--- src/rtl/ex_stage.sv ---
// ---------------------------------------------------------------------------
// ex_stage -- execute stage of the integer pipeline.
//
// Takes the decoded instruction (operation code, operand-B source select,
// operands and write controls), computes the logical/shift/move-from-HI/LO
// result combinationally, and captures it in the EX/MEM pipeline register
// one cycle later. The stage also owns the HI and LO special registers.
//
// Ports
//   clk, rst                 clock, synchronous active-high reset
//   in_valid                 decode outputs carry a real instruction
//   stall, flush             hazard-unit control (stall has priority)
//   instr_type[1:0]          operand-B select (R-type: rdata2, else ext_imm)
//   aluop[3:0]               operation code (see ALUOP_* below)
//   ext_imm[31:0]            extended immediate / shift amount
//   rdata1[31:0]             operand A
//   rdata2[31:0]             operand B register value
//   waddr[4:0]               destination GPR
//   reg_wr, mem_wr           GPR / memory write requests
//   to_hi, to_lo             write (A|B) into HI / LO
//   ex_valid, ex_reg_wr, ex_waddr, ex_wdata, ex_mem_wr
//                            EX/MEM pipeline register outputs
//   hi_o, lo_o               current HI / LO contents
//
// Encodings
//   instr_type: 2'd0 = I-type, 2'd1 = R-type, others behave as I-type.
//   aluop     : 0 and, 1 or, 2 xor, 3 nor, 4 sll, 5 srl, 6 sra,
//               7 mfhi, 8 mflo, anything else yields zero.
// ---------------------------------------------------------------------------
module ex_stage #(
    parameter logic [31:0] HI_RST = 32'h0,
    parameter logic [31:0] LO_RST = 32'h0
) (
    input  logic        clk,
    input  logic        rst,
    input  logic        in_valid,
    input  logic        stall,
    input  logic        flush,
    input  logic [1:0]  instr_type,
    input  logic [3:0]  aluop,
    input  logic [31:0] ext_imm,
    input  logic [31:0] rdata1,
    input  logic [31:0] rdata2,
    input  logic [4:0]  waddr,
    input  logic        reg_wr,
    input  logic        mem_wr,
    input  logic        to_hi,
    input  logic        to_lo,
    output logic        ex_valid,
    output logic        ex_reg_wr,
    output logic [4:0]  ex_waddr,
    output logic [31:0] ex_wdata,
    output logic        ex_mem_wr,
    output logic [31:0] hi_o,
    output logic [31:0] lo_o
);

    localparam logic [1:0] TYPE_R      = 2'd1;

    localparam logic [3:0] ALUOP_AND   = 4'd0;
    localparam logic [3:0] ALUOP_OR    = 4'd1;
    localparam logic [3:0] ALUOP_XOR   = 4'd2;
    localparam logic [3:0] ALUOP_NOR   = 4'd3;
    localparam logic [3:0] ALUOP_SLL   = 4'd4;
    localparam logic [3:0] ALUOP_SRL   = 4'd5;
    localparam logic [3:0] ALUOP_SRA   = 4'd6;
    localparam logic [3:0] ALUOP_MFHI  = 4'd7;
    localparam logic [3:0] ALUOP_MFLO  = 4'd8;

    logic [31:0] hi_reg;
    logic [31:0] lo_reg;

    logic        ex_valid_reg;
    logic        ex_reg_wr_reg;
    logic [4:0]  ex_waddr_reg;
    logic [31:0] ex_wdata_reg;
    logic        ex_mem_wr_reg;

    logic [31:0] opb;
    logic [4:0]  shamt;
    logic [31:0] or_ab;
    logic [31:0] result_next;
    logic        fire;

    // Only R-type selects the register operand; every other type code
    // (including the unused ones) takes the immediate.
    assign opb   = (instr_type == TYPE_R) ? rdata2 : ext_imm;
    assign shamt = opb[4:0];
    assign fire  = in_valid & ~stall & ~flush;

    // Bitwise OR is shared between the ALU and the HI/LO write path.
    genvar gi;
    generate
        for (gi = 0; gi < 32; gi++) begin : g_or
            assign or_ab[gi] = rdata1[gi] | opb[gi];
        end
    endgenerate

    always_comb begin
        result_next = 32'h0;
        case (aluop)
            ALUOP_AND:  result_next = rdata1 & opb;
            ALUOP_OR:   result_next = or_ab;
            ALUOP_XOR:  result_next = rdata1 ^ opb;
            ALUOP_NOR:  result_next = ~or_ab;
            ALUOP_SLL:  result_next = rdata1 << shamt;
            ALUOP_SRL:  result_next = rdata1 >> shamt;
            ALUOP_SRA:  result_next = $unsigned($signed(rdata1) >>> shamt);
            // Reads the register itself: an mthi/mtlo in the previous cycle
            // has already landed, so no bypass is needed.
            ALUOP_MFHI: result_next = hi_reg;
            ALUOP_MFLO: result_next = lo_reg;
            default:    result_next = 32'h0;
        endcase
    end

    // EX/MEM pipeline register. Stall holds everything and takes priority
    // over flush; a flush inserts a bubble with zeroed address/data.
    always_ff @(posedge clk) begin
        if (rst) begin
            ex_valid_reg  <= 1'b0;
            ex_reg_wr_reg <= 1'b0;
            ex_waddr_reg  <= 5'd0;
            ex_wdata_reg  <= 32'h0;
            ex_mem_wr_reg <= 1'b0;
        end else if (!stall) begin
            if (flush) begin
                ex_valid_reg  <= 1'b0;
                ex_reg_wr_reg <= 1'b0;
                ex_waddr_reg  <= 5'd0;
                ex_wdata_reg  <= 32'h0;
                ex_mem_wr_reg <= 1'b0;
            end else begin
                ex_valid_reg  <= in_valid;
                // r0 is hard-wired zero, so a write to it is dropped here.
                ex_reg_wr_reg <= reg_wr & in_valid & (waddr != 5'd0);
                ex_waddr_reg  <= waddr;
                ex_wdata_reg  <= result_next;
                ex_mem_wr_reg <= mem_wr & in_valid;
            end
        end
    end

    // HI/LO update only for an instruction that actually advances.
    always_ff @(posedge clk) begin
        if (rst) begin
            hi_reg <= HI_RST;
            lo_reg <= LO_RST;
        end else if (fire) begin
            if (to_hi) hi_reg <= or_ab;
            if (to_lo) lo_reg <= or_ab;
        end
    end

    assign ex_valid  = ex_valid_reg;
    assign ex_reg_wr = ex_reg_wr_reg;
    assign ex_waddr  = ex_waddr_reg;
    assign ex_wdata  = ex_wdata_reg;
    assign ex_mem_wr = ex_mem_wr_reg;
    assign hi_o      = hi_reg;
    assign lo_o      = lo_reg;

endmodule

--- config.mk ---
export PLATFORM = ihp-sg13g2
export DESIGN_NAME = ex_stage
export DESIGN_NICKNAME = d
export VERILOG_FILES = /design/src/rtl/ex_stage.sv
export SDC_FILE = /design/constraint.sdc
export NUM_CORES = 1
export LEC_CHECK = 0
export BUFFER_PORTS_ARGS = -buffer_cell sg13g2_buf_2
export CAP_MARGIN = 20
export CORE_UTILIZATION = 45
export CTS_CLUSTER_SIZE = 6
export DETAILED_ROUTE_END_ITERATION = 7
export PLACE_DENSITY_LB_ADDON = 0.05
export SLEW_MARGIN = 5
export SYNTH_ARGS = -nofsm -noshare
export SYNTH_HDL_FRONTEND = slang
export SYNTH_SLANG_ARGS = --single-unit
--- constraint.sdc ---
create_clock -name clk -period 2.15 [get_ports clk]
set_input_delay 0.3225 -clock clk [delete_from_list [all_inputs] [get_ports clk]]
set_output_delay 0.3225 -clock clk [all_outputs]
set_load 0.02 [all_outputs]
==> metrics.yaml, run 1 <==
run_status:
  status: "finished, violations left"
  violations: "max-fanout violations"
worst_setup_path:
  cp_max_fo: 7
  r2r_slack_ps: 830
  rr_endpoint: "ex_wdata[6]"
  r2r-start: "lo_o[6]"
  arrival_ps: 2080
  worstSetupStartpointType: "input port"
  ff2ff_path_depth: 6
  setup.worst_path.end_class: "flip-flop"
  crit_required_ps: 2310
  critPathKind: "in -> reg"
grt:
  grt_usage_pct: 14.8
  grt_pass1_wl_microns: 96300
  grt_pass1_vias: 12300
  globalRouteOverflowTotal: 0
  grt_max_degree: 17
  antenna_found_initial: 0
cts:
  cts_tree: "built"
  path_clk_slew_ps: 30
  clock_latency_ps: 310
  cts_made_buffers: 17
  cts_root_buffer: "buf_8"
  cts-resized-gates: 0
  clock-sinks: 104
  cts_hold_buf: 0
  h-tree-depth: 4
  clk_path_buf_depth: 2
  cts_setup_buffers: 0
timing:
  post-route-min-period_ps: 1920
  setup_violations: 0
  hold_violations: 0
  post-route-period-util_pct: 89.4
  slew_headroom_pct: 82.6
  drv_fanout: 1
  max_freq_mhz: 520
  tightest_slew_ps: 437
  finalMaxSlewViolations: 0
  rsz0062_at_grt: "no"
  clock_skew_ps: 14.9
  finalSetupTns_ps: 0
detailed_routing:
  drt_iter0_markers: 999
  viasPerCell: 6.75
  wire_per_inst_microns: 36.4
  ant_nets: 0
  num_vias: 12400
  drcViolationCount: 0
  wl_metal4_microns: 4990
  wirelength_microns: 66800
  first_pass_iters: 5
  drt-metal2-wl_microns: 29800
  dr_wl_metal3_microns: 31700
floorplanning:
  coreArea_sq_um: 42300
  die_h_microns: 243
  io_pins: 220
  dieWidth_microns: 243
  die_area_sq_um: 59000
  rows: 54
  start_util_pct: 45.9
  n_tap_cell: 0
synthesis:
  yosys-top-cells-area: "dfrbpq_1 (26%), mux2_1 (13%), nor2_1 (8.0%)"
  yosys_register_bits: 104
  postSynthCellCount: 1407
  synth_warnings: 1
  synth_commonest_cells: "nor2_1 (213), mux2_1 (144), a21oi_1 (137)"
  postSynthAreaPerCell_sq_um: 13.8
  syn_area_sq_um: 19400
  ys.flop_type: "dfrbpq_1"
  ys_seq_area_share_pct: 26.2
  yosys.area.top_type_share_pct: 26.2
  synth_top_area_cell: "dfrbpq_1"
  ys_types: 37
  yosysMostFrequentCell: "nor2_1"
flow_run:
  max-cap-violations: 0
min_path:
  hold_path_class: "in -> reg"
  hold_start: "rst"
  hold-path-endpoint: "lo_o[4]"
  hold_depth: 2
power_and_ir_drop:
  peakVddDrop_mv: 13.2
  p_leak_nw: 1270
  power_mw: 6.04
  power-per-cell-area_nw_per_um2: 258
final_layout:
  antenna_cells: 0
  syn_to_final_growth_pct: 20.6
  final_nets: 1942
  drive_gt1_share_pct: 16.2
placement:
  io_buffers: 219
  dp_hpwl_microns: 57000
  routabilityCongestion: 0.616
-- cell type report --
type                            instances  area (sq um)
Clock buffer                           17           749
Clock inverter                          8          43.5
Fill cell                            2575         18900
Inverter                               40           218
Multi-Input combinational cell       1101         12600
Sequential cell                       104          5090
Tie cell                              104           755
Timing Repair Buffer                  458          4030
-- per-stage QoR --
step / setup WS, ps / hold WS (ps) / instance area [sq um] / cells / utilization (%)
floorplan: 433 / 342 / 20200 / 1510 / -
global placement: 39.6 / 296 / 22700 / 1807 / 53.5
detailed placement: 0.887 / 301 / 22700 / 1807 / 53.5
CTS: 310 / 170 / 23500 / 1832 / 55.4
global route: 155 / 178 / 23500 / 1832 / 55.4
finish: 228 / 214 / 23500 / 1832 / 55.4
-- metal layers --
metal	vias to the layer above	global-route usage, %	part of all wire, %
Metal2	5862	33.5	45
Metal4	37	1.26	7.5
Metal5	-	0.0535	0.40
Metal3	573	25.2	47
Metal1	5901	-	-
-- worst max-delay path by stage --
stage                              end           from
after floorplan            ex_wdata[3]  instr_type[1]
after global placement     ex_wdata[4]  instr_type[1]
after detailed placement  ex_wdata[28]  instr_type[1]
after CTS                 ex_wdata[28]  instr_type[1]
after global routing      ex_wdata[28]  instr_type[1]
final                      ex_wdata[4]  instr_type[1]
-- critical path, stage by stage --
cell	delay (ps)
buf_2	50
nand2b_2	110
buf_1	160
buf_1	230
mux2_1	280
nor2_2	180
inv_1	150
nor2_2	220
a221oi_1	140
and3_1	110
o21ai_1	130
-- report_power, final --
part | switching [mW] | internal (mW) | total [mW]
clock network | 0.624 | 1.13 | 1.75
registers | 0.0362 | 2.70 | 2.73
logic | 0.901 | 0.652 | 1.55
total | 1.56 | 4.48 | 6.04
-- kinds of logic (layout without fill, tap and decap cells) --
kind of cell | Yosys count | after routing | synth area share, %
flops | 104 | 104 | 26.2
xor+xnor | 27 | 27 | 2.02
compound gates | 363 | 363 | 19.3
mux | 180 | 180 | 20.5
buf+inv | 201 | 523 | 9.15
other cells | 1 | 104 | 0.0373
simple gates | 531 | 531 | 22.7
-- cells in the final DEF, fill, tap and decap left out, drive strengths merged, types with 11 or more instances in the layout --
| cell | count |
|---|---|
| a21oi | 138 |
| a221oi | 56 |
| a22oi | 71 |
| and2 | 25 |
| buf | 475 |
| dfrbpq | 104 |
| inv | 48 |
| mux2 | 144 |
| mux4 | 36 |
| nand2 | 109 |
| nand2b | 20 |
| nand3 | 45 |
| nand4 | 16 |
| nor2 | 220 |
| nor2b | 11 |
| nor3 | 51 |
| o21ai | 90 |
| tiehi | 104 |
| xnor2 | 27 |
(Power assumes the default switching activity.)
==> run 2, diff against run 1 <==
--- a/config.mk
+++ b/config.mk
@@ -5,8 +5,9 @@
 export SDC_FILE = /design/constraint.sdc
 export NUM_CORES = 1
 export LEC_CHECK = 0
-export BUFFER_PORTS_ARGS = -buffer_cell sg13g2_buf_2
+export BUFFER_PORTS_ARGS = -buffer_cell sg13g2_buf_1
 export CAP_MARGIN = 20
+export CORE_ASPECT_RATIO = 1.75
 export CORE_UTILIZATION = 45
 export CTS_CLUSTER_SIZE = 6
 export DETAILED_ROUTE_END_ITERATION = 7
==> run 2 against run 1 <==
Effect of this change:
- the run still ends with max-fanout violations unresolved
- clock power is essentially flat
- final cell count grew 1.2%
- cell area shrank 0.67%
- sequential power is essentially flat
- largest power group unchanged
- count of clock-buffer cells in the layout is the same
- global-route usage grew 0.79 points
- non-clock buffer count grew 22
- via count grew 4.7%
- largest cell class unchanged
- hold slack lost 3.6 ps
- utilization shrank 0.71 points
==> metrics.yaml, run 2 (synthesis gave the netlist of run 1 again) <==
final_layout:
  syn_to_final_growth_pct: 19.8
  drive_gt1_share_pct: 5.23  # -11 points
  antenna_cells: 0  # unchanged
  final_nets: 1964  # +1.1%
  mostFrequentLayoutCells: "buf_1 (416), nor2_1 (213), mux2_1 (144)"
  design_area_sq_um: 23300  # -0.67%
  final_common_cell: "buf_1"
placement:
  dp_hpwl_microns: 61300  # +7.5%
  io_buffers: 219  # unchanged
  routabilityCongestion: 0.625  # +1.4%
  placed_area_sq_um: 22500  # -0.70%
timing:
  tightest_slew_ps: 432  # -5.04 ps
  post-route-min-period_ps: 1910  # -10.5 ps
  rsz0062_at_grt: "no"
  slew_headroom_pct: 82.8  # +0.20 points
  max_freq_mhz: 523  # +0.55%
  clock_skew_ps: 16.2  # +1.30 ps
  hold_violations: 0  # unchanged
  drv_fanout: 1  # unchanged
  post-route-period-util_pct: 88.9  # -0.49 points
  finalMaxSlewViolations: 0  # unchanged
  setup_violations: 0  # unchanged
grt:
  antenna_found_initial: 0  # unchanged
  globalRouteOverflowTotal: 0  # unchanged
  grt_pass1_wl_microns: 100000  # +4.3%
  grt_max_degree: 17  # unchanged
  grt_pass1_vias: 12200  # -0.83%
  grt_usage_pct: 15.6  # +0.79 points
detailed_routing:
  num_vias: 13000  # +4.7%
  wire_per_inst_microns: 38.3  # +5.0%
  viasPerCell: 6.99  # +3.4%
  drt-metal2-wl_microns: 33500  # +12%
  drt_iter0_markers: 1313  # +31%
  drcViolationCount: 0  # unchanged
  wl_metal4_microns: 9590  # +92%
  first_pass_iters: 5  # unchanged
  dr_wl_metal3_microns: 27600  # -13%
  ant_nets: 0  # unchanged
  wirelength_microns: 70900  # +6.2%
floorplanning:
  coreArea_sq_um: 42600  # +0.62%
  start_util_pct: 45.7  # -0.28 points
  n_tap_cell: 0  # unchanged
  die_h_microns: 310  # +28%
  die_area_sq_um: 59600  # +0.97%
  io_pins: 220  # unchanged
  dieWidth_microns: 192  # -21%
  rows: 72  # +33%
worst_setup_path:
  cp_max_fo: 8  # +1
  cpLargestDelayFamily: "buffers and inverters"
  crit_required_ps: 2320  # about the same
  cp_slowest_cell: "mux2_1"
  setup.worst_path.end_class: "flip-flop"
  path_buf_inv: 4  # unchanged
  path_cells: "buf_1 -> nand2b_2 -> buf_2 -> buf_4 -> buf_1 -> mux2_1 -> xnor2_1 -> a22oi_1 -> nand2b_1 -> nand4_1 -> a221oi_1 -> a22oi_1"
  r2r_slack_ps: 880  # +50 ps
  arrival_ps: 2090  # about the same
  max_stage_delay_ps: 320  # +40 ps
  critPathKind: "in -> reg"
  worstSetupStartpointType: "input port"
power_and_ir_drop:
  power_mw: 6.04  # about the same
  power-per-cell-area_nw_per_um2: 259  # +0.70%
  p_leak_nw: 1290  # +1.2%
  peakVddDrop_mv: 14.9  # +12%
min_path:
  hold_path_class: "in -> reg"
cts:
  h-tree-depth: 4  # unchanged
  cts_root_buffer: "buf_8"
  cts_tree: "built"
  clock-sinks: 104  # unchanged
  cts_setup_buffers: 0  # unchanged
  cts_hold_buf: 0  # unchanged
  clk_path_buf_depth: 2  # unchanged
  cts-resized-gates: 0  # unchanged
  path_clk_slew_ps: 30  # about the same
  clock_latency_ps: 320  # about the same
  cts_made_buffers: 17  # unchanged
run_status:
  violations: "max-fanout violations"
  status: "finished, violations left"
flow_run:
  max-cap-violations: 0  # unchanged
run 2: cell types whose count changed in the layout (fill, tap and decap cells not counted):
cell / previous run / this run
buf_8: 14 / 16
buf_2: 244 / 39
buf_4: 7 / 10
buf_1: 194 / 416
run 2: worst min-delay path: cells and delay by family:
family                 cells  cell delay, ps
AO/OA/AOI/OAI              1              60
buffers and inverters      1              60
AND/OR/NAND/NOR            1              40
run 2: through the flow:
step | TNS (ps) | hold WS (ps) | cells | setup slack, ps | util [%]
detailed placement | -29.2 | 303 | 1829 | -21.0 | 52.8
global route | 0 | 168 | 1854 | 144 | 54.7
global placement | -57.1 | 290 | 1829 | -39.0 | 52.8
CTS | 0 | 172 | 1854 | 343 | 54.7
finish | 0 | 210 | 1854 | 239 | 54.7
floorplan | 0 | 342 | 1510 | 433 | -
run 2: path summary, 6_finish.rpt:
kind,depth (start not counted),to,startpoint
worst max-delay path,12,ex_wdata[8],instr_type[1]
worst min-delay path,3,ex_reg_wr,reg_wr
worst max register to register,7,ex_wdata[28],ex_wdata[28]
worst min register to register,2,ex_reg_wr,ex_reg_wr
run 2: area by class of cell:
class / instances / area [sq um]
repair buffers: 480 / 3870
multi-input cells: 1101 / 12600
inverters: 40 / 218
clock inverters: 8 / 43.5
flip-flops and latches: 104 / 5090
clock buffers: 17 / 749
tie cells: 104 / 755
fillers: 2598 / 19300
run 2: power by group:
part	switching, mW	internal [mW]
logic	0.931	0.633
registers	0.0365	2.70
clock network	0.614	1.13
total	1.58	4.46
run 2: layer usage:
layer	vias up	global-route usage [%]	share of wire, %
Metal4	41	4.09	14
Metal2	6139	39.2	47
Metal3	817	21.1	39
Metal5	-	0	0.27
Metal1	5955	-	-
==> run 3, diff against run 2 <==
--- a/config.mk
+++ b/config.mk
@@ -12,7 +12,9 @@
 export CTS_CLUSTER_SIZE = 6
 export DETAILED_ROUTE_END_ITERATION = 7
 export PLACE_DENSITY_LB_ADDON = 0.05
+export SKIP_CTS_REPAIR_TIMING = 1
 export SLEW_MARGIN = 5
 export SYNTH_ARGS = -nofsm -noshare
 export SYNTH_HDL_FRONTEND = slang
 export SYNTH_SLANG_ARGS = --single-unit
+export TNS_END_PERCENT = 20
==> constraint.sdc (replaced) <==
create_clock -name clk -period 2.15 [get_ports clk]
set_input_delay 0.5375 -clock clk [delete_from_list [all_inputs] [get_ports clk]]
set_output_delay 0.5375 -clock clk [all_outputs]
set_load 0.02 [all_outputs]
==> run 3 against run 2 <==
Effect of this change:
- the run still ends with max-fanout violations unresolved
- first-iteration DRC count rose by 6.1%
- die area did not move
- maximum frequency fell by 8.2%
- utilization rose by 4.2 points
- critical endpoint is now ex_wdata[1]
- cell area rose by 7.7%
- clock skew fell by 6.5 ps
- register-to-register slack improved by 30 ps
- global-route usage rose by 0.35 points
- via count rose by 4.9%
- setup slack got worse by 170 ps
- routed wire length rose by 2.4%
==> metrics.yaml, run 3 (synthesis gave the netlist of run 1 again) <==
run_status:
  status: "finished, violations left"
  violations: "max-fanout violations"
final_layout:
  layout.cells.non_filler: 2034  # +9.7%
  final_common_cell: "buf_1"
  multiInputGateArea_sq_um: 12600  # about the same
  fillCellCount: 2512  # -3.3%
  syn_to_final_growth_pct: 29.1
  drive_gt1_share_pct: 8.41  # +3.2 points
  antenna_cells: 0  # unchanged
  mostFrequentLayoutCells: "buf_1 (523), nor2_1 (212), mux2_1 (144)"
  seqCellArea_sq_um: 5090  # unchanged
  final_nets: 2144  # +9.2%
  design_area_sq_um: 25100  # +7.7%
worst_setup_path:
  ff2ff_path_depth: 7  # unchanged
  cpLargestDelayFamily: "buffers and inverters"
  crit_path_start: "instr_type[1]"
  path_buf_inv: 5  # +1
  setup.worst_path.end_class: "flip-flop"
  worstSetupPathDepth: 11  # -1
  crit_required_ps: 2330  # about the same
  r2r_slack_ps: 910  # +30 ps
  cp_slowest_cell: "mux2_1"
  worst_path_most_repeated_cell: "buf_2"
  cp_max_fo: 8  # unchanged
  rr_endpoint: "ex_wdata[26]"
  path_cells: "buf_1 -> nand2b_2 -> buf_4 -> buf_2 -> mux2_1 -> buf_2 -> buf_2 -> or2_1 -> o21ai_1 -> a221oi_1 -> a22oi_1"
  worstSetupStartpointType: "input port"
  critPathKind: "in -> reg"
  crit_end: "ex_wdata[1]"
  r2r-start: "ex_wdata[26]"
  max_stage_delay_ps: 290  # -30 ps
  arrival_ps: 2260  # +170 ps
timing:
  rsz0062_at_grt: "no"
  finalMaxSlewViolations: 0  # unchanged
  hold_violations: 0  # unchanged
  post-route-period-util_pct: 96.8  # +7.9 points
  max_freq_mhz: 480  # -8.2%
  drv_fanout: 1  # unchanged
  tightest_slew_ps: 376  # -55.8 ps
  finalSetupTns_ps: 0  # unchanged
  setup_violations: 0  # unchanged
  post-route-min-period_ps: 2080  # +170 ps
  holdWs_ps: 313  # +103 ps
  clock_skew_ps: 9.70  # -6.51 ps
  slew_headroom_pct: 85.0  # +2.2 points
detailed_routing:
  num_vias: 13600  # +4.9%
  viasPerCell: 6.68  # -4.4%
  wl_metal4_microns: 9890  # +3.2%
  first_pass_iters: 6  # +1
  drt_iter0_markers: 1393  # +6.1%
  ant_nets: 0  # unchanged
  drcViolationCount: 0  # unchanged
  wirelength_microns: 72600  # +2.4%
  dr_wl_metal3_microns: 28500  # +3.1%
  wire_per_inst_microns: 35.7  # -6.7%
  drt-metal2-wl_microns: 34000  # +1.5%
grt:
  grt_pass1_vias: 12800  # +4.9%
  grt_pass1_wl_microns: 103000  # +2.5%
  grt_max_degree: 17  # unchanged
  grt_usage_pct: 15.9  # +0.35 points
  antenna_found_initial: 0  # unchanged
  globalRouteOverflowTotal: 0  # unchanged
power_and_ir_drop:
  seq_power_share_pct: 44.0  # -1.3 points
  p_int_mw: 4.58  # +2.7%
  clkPwrFrac_pct: 28.3  # -0.5 points
  p_leak_nw: 1200  # -6.6%
  sw_frac_of_total_pct: 26.3  # +0.15 points
  peakVddDrop_mv: 5.13  # -65%
  p_comb_share_pct: 27.8  # +1.9 points
  switchingPower_mw: 1.64  # +3.5%
  power_mw: 6.21  # +2.9%
  power-per-cell-area_nw_per_um2: 248  # -4.5%
flow_run:
  max-cap-violations: 0  # unchanged
floorplanning:
  die_h_microns: 310  # unchanged
  n_tap_cell: 0  # unchanged
  die_area_sq_um: 59600  # unchanged
  io_pins: 220  # unchanged
  start_util_pct: 45.7  # unchanged
  coreArea_sq_um: 42600  # unchanged
  rows: 72  # unchanged
  dieWidth_microns: 192  # unchanged
cts:
  clk_path_buf_depth: 2  # unchanged
  cts_made_buffers: 17  # unchanged
  cts_root_buffer: "buf_8"
  clock_latency_ps: 310  # about the same
  path_clk_slew_ps: 30  # about the same
  cts_tree: "built"
  h-tree-depth: 4  # unchanged
  clock-sinks: 104  # unchanged
placement:
  routabilityCongestion: 0.622  # -0.43%
  dp_hpwl_microns: 62600  # +2.2%
  dp_cells: 2009  # +9.8%
  io_buffers: 219  # unchanged
  placed_area_sq_um: 24300  # +8.0%
min_path:
  hold_path_class: "reg -> reg"
## run 3: per-stage QoR
stage | worst slack [ps] | util (%)
floorplan | 218 | -
global placement | -178 | 57.0
detailed placement | -201 | 57.0
CTS | 146 | 58.9
global route | 31.9 | 58.9
finish | 68.8 | 58.9
## run 3: cell type report
cell class	instances	area share [%]
multi-input combinational	1101	50.1
timing repair buffer	660	22.6
sequential	104	20.3
tie	104	3.01
clock buffer	17	2.99
inverter	40	0.868
clock inverter	8	0.174
## run 3: routing by layer
metal	share of wire (%)	up-vias	GRT usage (%)
Metal1	-	6320	-
Metal2	47	6304	40.2
Metal3	39	922	22.1
Metal4	14	35	3.43
Metal5	0.32	-	0
## run 3: power by group through the flow
| stage | clock network (mW) | logic, mW | registers (mW) |
|---|---|---|---|
| after floorplan | 0 | 0.979 | 2.78 |
| after global placement | 0 | 1.67 | 2.76 |
| after detailed placement | 0 | 1.68 | 2.76 |
| after CTS | 1.77 | 1.69 | 2.73 |
| after global routing | 1.84 | 1.84 | 2.74 |
| final | 1.76 | 1.73 | 2.73 |
## run 3: worst min-delay path by stage
stage | slack [ps] | startpoint | cells past startpoint | endpoint
2_1_floorplan | 340 | ex_reg_wr | 2 | ex_reg_wr
3_5_place_dp | 300 | ex_reg_wr | 2 | ex_reg_wr
3_3_place_gp | 290 | ex_reg_wr | 2 | ex_reg_wr
4_1_cts | 310 | ex_reg_wr | 2 | ex_reg_wr
5_1_grt | 340 | ex_wdata[1] | 2 | ex_wdata[1]
6_report | 310 | ex_waddr[3] | 2 | ex_waddr[3]
## run 3: tightest hold or removal path: cells and delay by family, from the launching register on
kind | cells | cell delay [ps]
AOI/OAI and AO/OA | 1 | 80
DFF | 1 | 170
and+or+nand+nor | 1 | 30
